## src/rtl/icd_pkg.sv

```systemverilog
// Shared constants for the response path.
//   RESP_WORD_W     : width of one response-stream data word
//   MAX_RESP_WORDS  : default packet-length limit on the merged response stream
//   RESP_SRC_*      : fixed source indices on the response arbiter
package icd_pkg;

  localparam int unsigned RESP_WORD_W    = 32;
  localparam int unsigned MAX_RESP_WORDS = 16;

  localparam int unsigned RESP_SRC_PARSER = 0;
  localparam int unsigned RESP_SRC_BANK   = 1;
  localparam int unsigned RESP_SRC_OUT    = 2;

endpackage

```

## src/rtl/st_resp_arbiter_rr_pick.sv

```systemverilog
// rr_pick: combinational round-robin picker.
//   req_i    : request vector, one bit per source
//   last_i   : index of the previous winner; search starts at last_i+1
//   onehot_o : one-hot winner (zero when no request)
//   idx_o    : winner index (zero when no request)
//   any_o    : at least one request present
module rr_pick #(
  parameter int unsigned NUM_REQ = 3,
  parameter int unsigned IDX_W   = $clog2(NUM_REQ)
) (
  input  logic [NUM_REQ-1:0] req_i,
  input  logic [IDX_W-1:0]   last_i,
  output logic [NUM_REQ-1:0] onehot_o,
  output logic [IDX_W-1:0]   idx_o,
  output logic               any_o
);

  int unsigned j;
  logic        found;

  always_comb begin
    onehot_o = '0;
    idx_o    = '0;
    found    = 1'b0;
    j        = 0;
    // Offsets 1..NUM_REQ visit every source once, ending on last_i itself.
    for (int unsigned i = 1; i <= NUM_REQ; i++) begin
      j = (32'(last_i) + i) % NUM_REQ;
      if (!found && req_i[IDX_W'(j)]) begin
        found                 = 1'b1;
        onehot_o[IDX_W'(j)]   = 1'b1;
        idx_o                 = IDX_W'(j);
      end
    end
    any_o = found;
  end

endmodule

```

## src/rtl/st_resp_arbiter.sv

```systemverilog
// st_resp_arbiter: packet-atomic round-robin merge of NUM_REQ Avalon-ST
// response sources onto one host response stream, with max-length truncation.
//   clk, rst_n         : clock, synchronous active-low reset
//   asi_req_*          : per-source valid/sop/eop/data in, ready out
//   aso_resp_*         : merged output stream (combinational mux of owner)
//   grant              : one-hot current owner, zero when idle
//   err_orphan         : pulse, a sop-less word was dropped while idle
//   err_overlen        : pulse, a packet was truncated at MAX_PKT_WORDS
module st_resp_arbiter
  import icd_pkg::*;
#(
  parameter int unsigned NUM_REQ       = 3,
  parameter int unsigned MAX_PKT_WORDS = MAX_RESP_WORDS
) (
  input  logic                           clk,
  input  logic                           rst_n,
  input  logic [NUM_REQ-1:0]             asi_req_valid,
  input  logic [NUM_REQ-1:0]             asi_req_sop,
  input  logic [NUM_REQ-1:0]             asi_req_eop,
  input  logic [RESP_WORD_W*NUM_REQ-1:0] asi_req_data,
  output logic [NUM_REQ-1:0]             asi_req_ready,
  input  logic                           aso_resp_ready,
  output logic                           aso_resp_valid,
  output logic                           aso_resp_sop,
  output logic                           aso_resp_eop,
  output logic [RESP_WORD_W-1:0]         aso_resp_data,
  output logic [NUM_REQ-1:0]             grant,
  output logic                           err_orphan,
  output logic                           err_overlen
);

  localparam int unsigned IDX_W  = $clog2(NUM_REQ);
  localparam int unsigned WCNT_W = 6;

  typedef enum logic [1:0] {IDLE, PASS, DRAIN} arb_state_e;

  arb_state_e         state_q;
  logic [NUM_REQ-1:0] grant_q;
  logic [IDX_W-1:0]   gidx_q;
  logic [IDX_W-1:0]   last_q;
  logic [WCNT_W-1:0]  wcnt_q;
  logic               err_orphan_q;
  logic               err_overlen_q;

  logic [RESP_WORD_W-1:0] src_data [NUM_REQ];
  logic                   g_valid, g_sop, g_eop, at_max;
  logic [NUM_REQ-1:0]     cand, orphan;
  logic [NUM_REQ-1:0]     pick_onehot;
  logic [IDX_W-1:0]       pick_idx;
  logic                   pick_any;

  always_comb begin
    for (int unsigned i = 0; i < NUM_REQ; i++) begin
      src_data[i] = asi_req_data[i*RESP_WORD_W +: RESP_WORD_W];
    end
  end

  assign g_valid = asi_req_valid[gidx_q];
  assign g_sop   = asi_req_sop[gidx_q];
  assign g_eop   = asi_req_eop[gidx_q];
  assign at_max  = (wcnt_q == WCNT_W'(MAX_PKT_WORDS - 1));
  assign cand    = asi_req_valid & asi_req_sop;

  rr_pick #(
    .NUM_REQ (NUM_REQ),
    .IDX_W   (IDX_W)
  ) u_pick (
    .req_i    (cand),
    .last_i   (last_q),
    .onehot_o (pick_onehot),
    .idx_o    (pick_idx),
    .any_o    (pick_any)
  );

  // The state register only clears on the edge, so the handshake outputs are
  // also held off while rst_n is low to keep the in-flight packet from moving.
  always_comb begin
    asi_req_ready  = '0;
    aso_resp_valid = 1'b0;
    aso_resp_sop   = 1'b0;
    aso_resp_eop   = 1'b0;
    aso_resp_data  = '0;
    orphan         = '0;
    case (state_q)
      IDLE: begin
        orphan        = asi_req_valid & ~asi_req_sop;
        asi_req_ready = orphan;
      end
      PASS: begin
        aso_resp_valid        = g_valid;
        aso_resp_sop          = g_sop;
        aso_resp_eop          = g_eop | at_max;
        aso_resp_data         = src_data[gidx_q];
        asi_req_ready[gidx_q] = aso_resp_ready;
      end
      DRAIN: begin
        asi_req_ready[gidx_q] = 1'b1;
      end
      default: ;
    endcase
    if (!rst_n) begin
      asi_req_ready  = '0;
      aso_resp_valid = 1'b0;
      aso_resp_sop   = 1'b0;
      aso_resp_eop   = 1'b0;
      aso_resp_data  = '0;
      orphan         = '0;
    end
  end

  always_ff @(posedge clk) begin
    if (!rst_n) begin
      state_q       <= IDLE;
      grant_q       <= '0;
      gidx_q        <= '0;
      last_q        <= IDX_W'(NUM_REQ - 1);
      wcnt_q        <= '0;
      err_orphan_q  <= 1'b0;
      err_overlen_q <= 1'b0;
    end else begin
      err_orphan_q  <= 1'b0;
      err_overlen_q <= 1'b0;
      case (state_q)
        IDLE: begin
          err_orphan_q <= |orphan;
          if (pick_any) begin
            grant_q <= pick_onehot;
            gidx_q  <= pick_idx;
            last_q  <= pick_idx;
            wcnt_q  <= '0;
            state_q <= PASS;
          end
        end
        PASS: begin
          if (g_valid && aso_resp_ready) begin
            // Natural eop wins over truncation when both land on the last word.
            if (g_eop) begin
              state_q <= IDLE;
              grant_q <= '0;
            end else if (at_max) begin
              state_q       <= DRAIN;
              err_overlen_q <= 1'b1;
            end else begin
              wcnt_q <= wcnt_q + 1'b1;
            end
          end
        end
        DRAIN: begin
          if (g_valid && g_eop) begin
            state_q <= IDLE;
            grant_q <= '0;
          end
        end
        default: begin
          state_q <= IDLE;
          grant_q <= '0;
        end
      endcase
    end
  end

  assign grant       = grant_q;
  assign err_orphan  = err_orphan_q;
  assign err_overlen = err_overlen_q;

endmodule

```

## config.mk

```make
export PLATFORM = ihp-sg13g2
export DESIGN_NAME = st_resp_arbiter
export DESIGN_NICKNAME = d
export VERILOG_FILES = /design/src/rtl/icd_pkg.sv /design/src/rtl/st_resp_arbiter_rr_pick.sv /design/src/rtl/st_resp_arbiter.sv
export SDC_FILE = /design/constraint.sdc
export NUM_CORES = 1
export LEC_CHECK = 0
export ABC_AREA = 1
export BUFFER_PORTS_ARGS = -buffer_cell sg13g2_buf_2
export CAP_MARGIN = 20
export CORE_MARGIN = 30
export CORE_UTILIZATION = 35
export DETAILED_ROUTE_END_ITERATION = 6
export GPL_ROUTABILITY_DRIVEN = 1
export GPL_TIMING_DRIVEN = 0
export PLACE_DENSITY = 0.69
export SLEW_MARGIN = 20
export SYNTH_ARGS = -nofsm -noshare
export SYNTH_HDL_FRONTEND = slang
export SYNTH_SLANG_ARGS = --single-unit
```

## constraint.sdc

```tcl
create_clock -name clk -period 1.5 [get_ports clk]
set_clock_uncertainty 0.15 [all_clocks]
set_input_delay 0.3 -clock clk [delete_from_list [all_inputs] [get_ports clk]]
set_output_delay 0.3 -clock clk [all_outputs]
set_load 0.1 [all_outputs]
```

==> results of run 1 <==
-- sequential cells by signal (all words and copies together), names as in the netlist --
| register | cells |
|---|---|
| gidx_q | 2 |
| wcnt_q | 6 |
| err_orphan | 1 |
| err_overlen | 1 |
| state_q | 2 |
| last_q | 1 |
| grant | 3 |
-- per-stage QoR --
| step | hold slack [ps] | instances | util [%] | setup TNS [ps] | cell area (sq um) |
|---|---|---|---|---|---|
| 2_1_floorplan | 126 | 310 | - | -584 | 3430 |
| 3_3_place_gp | 146 | 460 | 56.1 | -7670 | 4790 |
| 3_5_place_dp | 149 | 474 | 57.3 | -13310 | 4890 |
| 4_1_cts | 127 | 532 | 74.3 | -120 | 6340 |
| 5_1_grt | 133 | 549 | 79.0 | -5170 | 6740 |
| 6_report | 132 | 549 | 79.0 | -2500 | 6740 |
-- power breakdown --
group	total [W]	internal, W	switching, W
Combinational	0.00359	0.00152	0.00207
Clock	0.000240	0.000137	0.000103
Sequential	0.000795	0.000729	0.0000661
Total	0.00463	0.00239	0.00223
-- worst register-to-register path, stage by stage, from the launching register on --
cell	delay, ps
dfrbpq_2	230
inv_4	40
nor2_2	120
buf_1	130
nand2_1	80
nand3_1	100
inv_1	50
o21ai_1	90
buf_2	120
and2_2	170
nand3_1	90
a21oi_1	90
-- cell type report --
| cell class | count | area [sq um] |
|---|---|---|
| multi-input combinational | 235 | 2370 |
| tie | 16 | 116 |
| clock buffer | 7 | 87.1 |
| timing repair buffer | 233 | 2920 |
| inverter | 28 | 174 |
| buffer | 14 | 278 |
| sequential | 16 | 793 |
| fill | 337 | 1800 |
-- final timing paths --
kind	start	end	slack (ps)
worst min register to register	wcnt_q[0]	wcnt_q[0]	170
worst max register to register	gidx_q[0]	wcnt_q[5]	-90
worst min-delay path	rst_n	grant[0]	130
worst max-delay path	gidx_q[0]	aso_resp_valid	-100
-- cells in the mapped netlist (all sizes together) --
library cell   n  area (sq um)
a221oi        10           145
nand2b         2          18.1
nand3b         3          38.1
nor3           7          63.5
xnor2          1          14.5
nor4           1          10.9
nor2          38           287
a22oi         24           260
nor2b         17           154
dfrbpq        16           784
nand3         11          99.8
inv           28           158
nand4          3          32.7
tiehi          1          7.26
and2           1          9.07
o21ai          6          54.4
a21oi         39           359
buf           15           112
nand2         72           526
-- per-layer routing --
layer	GRT usage [%]	routed length, um	vias up
Metal5	0	38	-
Metal4	0.646	1810	7
Metal3	12.3	6600	247
Metal2	26.3	10000	1625
Metal1	-	-	1506
-- what timing repair did --
| action | 4_1_cts | 5_1_grt |
|---|---|---|
| hold endpoints to repair | 0 | 0 |
| gates resized for setup | 153 | 41 |
| setup buffers | 52 | 19 |
| pin swaps | 23 | 30 |
| endpoints found under the setup margin | 49 | 52 |
-- cells by family after synthesis --
group	count (synthesis)	synth area share [%]
xor+xnor	1	0.463
buf+inv	43	8.63
other cells	1	0.232
flops	16	25.0
simple gates	155	39.5
compound gates	79	26.1
==> impl_metrics.tcl, run 1 <==
set metrics [dict create \
    total_power_w 0.00463 \
    numClockSinks 16 \
    final_common_cell "buf_2" \
    overflow 0 \
    ys_ff_latch 16 \
    ant_nets 0 \
    tritoncts "done" \
    cts-htree-levels 2 \
    hold_path.class "input pin to flop" \
    netlist_area_sq_um 3140 \
    holdPathStages 3 \
    core_sq_um 8530 \
    final-hold-violation-count 0 \
    antenna_found_initial 0 \
    cp_common_cell "nand2_1" \
    drc_errors 0 \
    antenna_cells 0 \
    cp.arrival_ps 1150 \
    layout-drive-gt1-share_pct 49.9 \
    path_buf_inv 4 \
    fin_crit_sh_pct 107 \
    post_drt_via_cell_ratio 6.17 \
    io_pins 151 \
    worstSetupPathType "flop to output pin" \
    drtPass1Iterations 5 \
    dr.first_iter.drc_count 347 \
    synthCells 295 \
    finalNetCount 657 \
    min_period_ps 1600 \
    die_h_um 155 \
    insertion_delay_ps 190 \
    p_leak_nw 196 \
    cpMaxStageDelayCell "dfrbpq_2" \
    crit_path_cell_trace "inv_4 -> nor2_2 -> buf_1 -> nand2_1 -> nand3_1 -> nand2_1 -> inv_2 -> buf_8" \
    slew_viol_final 0 \
    avgSynthCellArea_sq_um 10.6 \
    yosysWarnings 1 \
    cts_made_buffers 5 \
    grt_pass1_vias 2954 \
    wirelength_um 18400 \
    grt_max_degree 9 \
    cp_slowest_stage_delay_ps 230 \
    dpl.hpwl_um 13200 \
    avgRoutedWirePerCell_um 33.6 \
    io_buffers 150 \
    crit_family "simple AND/OR/NAND/NOR gates" \
    syn_to_final_growth_pct 115 \
    worstPathMaxFanout 6 \
    mostFrequentLayoutCells "121 x buf_2, 63 x buf_8, 61 x nand2_1" \
    finalSetupViolCount 48 \
    rsz0062_at_grt "yes" \
    grt_pass1_wl_um 24000 \
    pre_cts_slack_ps -389 \
    cp.depth 8 \
    vias 3385 \
    fmax_mhz 624 \
    cts_root_buf "buf_4" \
    cap_violations 0 \
    drv_fanout 0 \
    power.density_nw_per_um2 687 \
    clk_path_buf_depth 2 \
    clk_pin_slew_ps 40 \
    endpoint_kind "output pin" \
    layout_setup_ws_ps -102 \
    start_kind "flop" \
    ys_types 24 \
    rows 24 \
    violations "setup timing" \
    start_util_pct 36.7 \
    num_tap_cells 0 \
    die_w_um 155 \
    track_usage_pct 9.38 \
    ys_seq_area_share_pct 25.0 \
    cp.required_ps 1050 \
    status "finished, violations left" \
    globalplace.congestion 0.648 \
    dieArea_sq_um 23900 \
    hold_buffers 0 \
    slew_headroom_pct 90.7 \
    peakVddDrop_mv 7.64 \
    reg2reg_depth 11 \
    worstMarginPinSlew_ps 233 \
]
Note: power is estimated with default switching activity, not from simulation.
==> run 2: changes to the inputs <==
PLACE_DENSITY = 0.79   (was 0.69)
TNS_END_PERCENT = 20   (was not set)
==> run 2 against run 1 <==
Effect of this change:
- clock power is 3% lower
- global-route usage is 0.096 points higher
- register-to-register slack worse by 100 ps
- largest cell class unchanged
- sequential share of layout area is 0.40 points higher
- critical path depth is 3 higher
- die area stayed put
- sequential cell count stayed put
- first-iteration DRC count is 66% higher
- power is 1.3% lower
- sequential power hardly changed
- largest power group unchanged
- cell area is 3.3% lower
- critical endpoint is now wcnt_q[3]
- the flow still finishes with violations (setup timing)
- via count is 6.5% higher
==> impl_metrics.tcl, run 2 (same netlist as run 1, synthesis figures left out) <==
set metrics [dict create \
    status "finished, violations left" \
    violations "setup timing" \
    cp.arrival_ps 1590 \
    rsz0062_at_grt "yes" \
    clk_path_buf_depth 2 \
    numClockSinks 16 \
    drtPass1Iterations 7 \
    start_util_pct 36.7 \
    start_kind "flop" \
    fmax_mhz 591 \
    endpoint_kind "flop" \
    worstMarginPinSlew_ps 233 \
    finalNetCount 639 \
    syn_to_final_growth_pct 108 \
    final_common_cell "buf_2" \
    worstPathMaxFanout 6 \
    insertion_delay_ps 190 \
    design_area_sq_um 6520 \
    core_sq_um 8530 \
    dpl.hpwl_um 12100 \
    p_leak_nw 218 \
    die_w_um 155 \
    dr.first_iter.drc_count 575 \
    wirelength_um 20200 \
    overflow 0 \
    fillers 304 \
    dp.cells 474 \
    wl_metal4_um 3190 \
    io_buffers 150 \
    layout_setup_ws_ps -192 \
    cts_made_buffers 5 \
    vias 3606 \
    mostFrequentLayoutCells "124 x buf_2, 62 x nand2_1, 51 x buf_8" \
    antenna_found_initial 0 \
    instances_no_fill 529 \
    fin_util_pct 76.4 \
    max_flop_register "wcnt_q" \
    ant_nets 0 \
    slew_headroom_pct 90.7 \
    drt-metal2-wl_um 9410 \
    num_tap_cells 0 \
    grt_pass1_vias 3053 \
    finalSetupViolCount 50 \
    slew_viol_final 0 \
    power.density_nw_per_um2 700 \
    track_usage_pct 9.48 \
    final-hold-violation-count 0 \
    hold_path.class "input pin to flop" \
    globalplace.congestion 0.649 \
    fin_crit_sh_pct 113 \
    drc_errors 0 \
    hold_ws_ps 128 \
    cts_root_buf "buf_4" \
    die_h_um 155 \
    dieArea_sq_um 23900 \
    tritoncts "done" \
    drv_fanout 0 \
    clk_pin_slew_ps 50 \
    grt_max_degree 9 \
    post_drt_via_cell_ratio 6.82 \
    avgRoutedWirePerCell_um 38.2 \
    fin_tns_setup_ps -5710 \
    cap_violations 0 \
    io_pins 151 \
    route.metal3.wl_um 7580 \
    cp.required_ps 1400 \
    rows 24 \
    worstSetupPathType "flop to flop" \
    cts-htree-levels 2 \
    layout-drive-gt1-share_pct 48.6 \
    peakVddDrop_mv 8.10 \
    dpl_cell_area_sq_um 4870 \
    grt_pass1_wl_um 24500 \
    antenna_cells 0 \
    min_period_ps 1690 \
    largest_reg_flops 6 \
]
==> run 2: metrics by stage <==
stage / total power [W] / setup slack [ps]
2_1_floorplan: 0.00252 / -213
3_3_place_gp: 0.00303 / -279
3_5_place_dp: 0.00312 / -402
4_1_cts: 0.00405 / -53.3
5_1_grt: 0.00472 / -261
6_report: 0.00457 / -192
==> run 2: cell type report <==
| type | instances | area [sq um] | share of cell area, % |
|---|---|---|---|
| timing repair buffer | 214 | 2750 | 42.2 |
| multi-input combinational | 235 | 2320 | 35.6 |
| sequential | 16 | 793 | 12.2 |
| buffer | 15 | 287 | 4.40 |
| inverter | 28 | 180 | 2.76 |
| tie | 16 | 116 | 1.78 |
| clock buffer | 5 | 72.6 | 1.11 |
==> run 2: critical path, stage by stage (launching register included) <==
cell	delay [ps]
dfrbpq_2	260
inv_4	50
nand2_2	70
buf_1	100
buf_1	80
nor2b_1	40
nor3_2	190
nand2_1	120
a21oi_2	110
buf_1	150
nand3_1	120
a21oi_1	110
==> run 2: worst paths after layout <==
check        startpoint        end  slack (ps)  cells after the start
min               rst_n   grant[2]         130                      3
max           gidx_q[0]  wcnt_q[3]        -190                     11
max reg2reg   gidx_q[0]  wcnt_q[3]        -190                     11
min reg2reg   wcnt_q[5]  wcnt_q[5]         170                      2
==> run 2: routing by layer <==
layer   GRT usage [%]  vias to the layer above  part of all wire, %
Metal5              0                        -                0.084
Metal4          0.722                       11                   16
Metal3           12.8                      411                   38
Metal2           26.0                     1708                   47
Metal1              -                     1476                    -
==> run 2: power by group <==
group	switching [W]	internal, W	total, W
clock	0.000111	0.000122	0.000234
combinational	0.00215	0.00139	0.00354
sequential	0.0000642	0.000729	0.000794
==> run 2: repair_timing <==
item	CTS	global route
hold buffers	0	0
resized for setup	158	24
setup buffers	33	17
pin swaps	24	31
endpoints found under the setup margin	49	50
==> run 3: changes to the inputs <==
REMOVE_ABC_BUFFERS = 1   (was not set)
==> run 3 against run 2 <==
Effect of this change:
- the run still ends with setup timing unresolved
- routed wire length shrank 18%
- combinational power is 5% lower
- non-clock buffer count is 22 lower
- count of clock-buffer cells in the layout unchanged
- sequential power is essentially flat
- critical endpoint is now aso_resp_data[22]
- highest routed layer unchanged
- utilization shrank 2.7 points
- via count fell by 16%
- clock power is 4% lower
- register-to-register slack better by 150 ps
- power fell by 4.5%
- sequential share of layout area is 0.41 points higher
==> impl_metrics.tcl, run 3 (same netlist as run 1, synthesis figures left out) <==
set metrics [dict create \
    track_usage_pct 8.84 \
    violations "setup timing" \
    fmax_mhz 633 \
    antenna_found_initial 0 \
    min_to "grant[2]" \
    reg2reg_slack_ps -40 \
    reg2reg_to "wcnt_q[1]" \
    hold_buffers 0 \
    p_leak_nw 217 \
    start_util_pct 36.7 \
    layout-drive-gt1-share_pct 49.9 \
    clk_path_buf_depth 2 \
    layout_setup_ws_ps -79.1 \
    antenna_cells 0 \
    dpl.hpwl_um 11900 \
    cp.arrival_ps 1130 \
    grt_pass1_vias 2886 \
    core_sq_um 8530 \
    grt_pass1_wl_um 22700 \
    globalplace.congestion 0.630 \
    cap_violations 0 \
    drtPass1Iterations 5 \
    holdPathStages 3 \
    io_pins 151 \
    worstPathMaxFanout 6 \
    final_common_cell "buf_2" \
    finalSetupViolCount 41 \
    start_kind "flop" \
    insertion_delay_ps 190 \
    reg2reg_depth 10 \
    die_h_um 155 \
    peakVddDrop_mv 12.8 \
    worstMarginPinSlew_ps 232 \
    avgRoutedWirePerCell_um 32.6 \
    tritoncts "done" \
    die_w_um 155 \
    vias 3044 \
    min_from "rst_n" \
    cts-htree-levels 2 \
    io_buffers 150 \
    wirelength_um 16500 \
    cts_root_buf "buf_4" \
    endpoint_kind "output pin" \
    rows 24 \
    drv_fanout 0 \
    cts_made_buffers 5 \
    num_tap_cells 0 \
    hold_path.class "input pin to flop" \
    min_period_ps 1580 \
    overflow 0 \
    grt_max_degree 9 \
    rr_startpoint "gidx_q[0]" \
    dr.first_iter.drc_count 308 \
    fin_util_pct 73.7 \
    pre_cts_slack_ps -627 \
    max_flop_register "wcnt_q" \
    worstSetupPathType "flop to output pin" \
    slew_viol_final 0 \
    cp.required_ps 1050 \
    largest_reg_flops 6 \
    clk_pin_slew_ps 40 \
    rsz0062_at_grt "yes" \
    finalNetCount 617 \
    post_drt_via_cell_ratio 6.00 \
    fillers 370 \
    dieArea_sq_um 23900 \
    ant_nets 0 \
    power.density_nw_per_um2 693 \
    status "finished, violations left" \
    fin_crit_sh_pct 105 \
    mostFrequentLayoutCells "119 x buf_2, 62 x nand2_1, 52 x buf_8" \
    slew_headroom_pct 90.8 \
    drc_errors 0 \
    final-hold-violation-count 0 \
    numClockSinks 16 \
    syn_to_final_growth_pct 101 \
    fin_tns_setup_ps -1130 \
]
[run 3: cell count changes in the layout (fill, tap and decap cells not counted), sizes merged]
| cell | before | now |
|---|---|---|
| buf | 234 | 212 |
[run 3: report_power, final]
part,switching (W),internal (W)
registers,0.0000633,0.000728
clock network,0.000103,0.000122
logic,0.00196,0.00138
[run 3: worst max path at each step]
stage,start,slack [ps],cells after the start,end
3_3_place_gp,gidx_q[0],-650,10,wcnt_q[4]
3_5_place_dp,rst_n,-630,10,aso_resp_data[6]
6_report,gidx_q[0],-80,8,aso_resp_data[22]
2_1_floorplan,rst_n,-510,4,aso_resp_data[10]
5_1_grt,gidx_q[1],-140,6,aso_resp_data[21]
4_1_cts,gidx_q[0],-60,7,aso_resp_data[18]
[run 3: critical path, stage by stage, from the launching register on]
cell	delay, ps
dfrbpq_2	230
inv_4	40
nor2_2	60
buf_8	90
buf_1	70
buf_1	100
a22oi_1	100
a21oi_2	110
buf_8	130
[run 3: what timing repair did]
action,4_1_cts,5_1_grt
pin swaps,24,19
setup endpoints to repair,49,50
resized for setup,188,18
setup buffers,28,9
[run 3: layer usage]
metal	share of wire [%]	vias to the layer above	GRT usage [%]	routed length (um)
Metal5	0.012	-	0	2
Metal4	9.5	2	0.665	1560
Metal3	35	175	11.1	5850
Metal2	55	1437	25.4	9090
Metal1	-	1430	-	-
[run 3: cell type report]
cell class / instances / area [sq um] / area share (%)
timing repair buffer: 207 / 2820 / 44.8
clock buffer: 5 / 72.6 / 1.15
multi-input combinational: 235 / 2320 / 36.9
inverter: 28 / 176 / 2.80
sequential: 16 / 791 / 12.6
tie: 16 / 116 / 1.85
[run 3: through the flow]
stage	instances	hold WS, ps	power, W	instance area (sq um)
4_1_cts	499	123	0.00412	6100
3_3_place_gp	445	145	0.00288	4490
6_report	507	133	0.00436	6290
5_1_grt	507	125	0.00455	6290
3_5_place_dp	469	150	0.00298	4670
2_1_floorplan	295	126	0.00237	3130
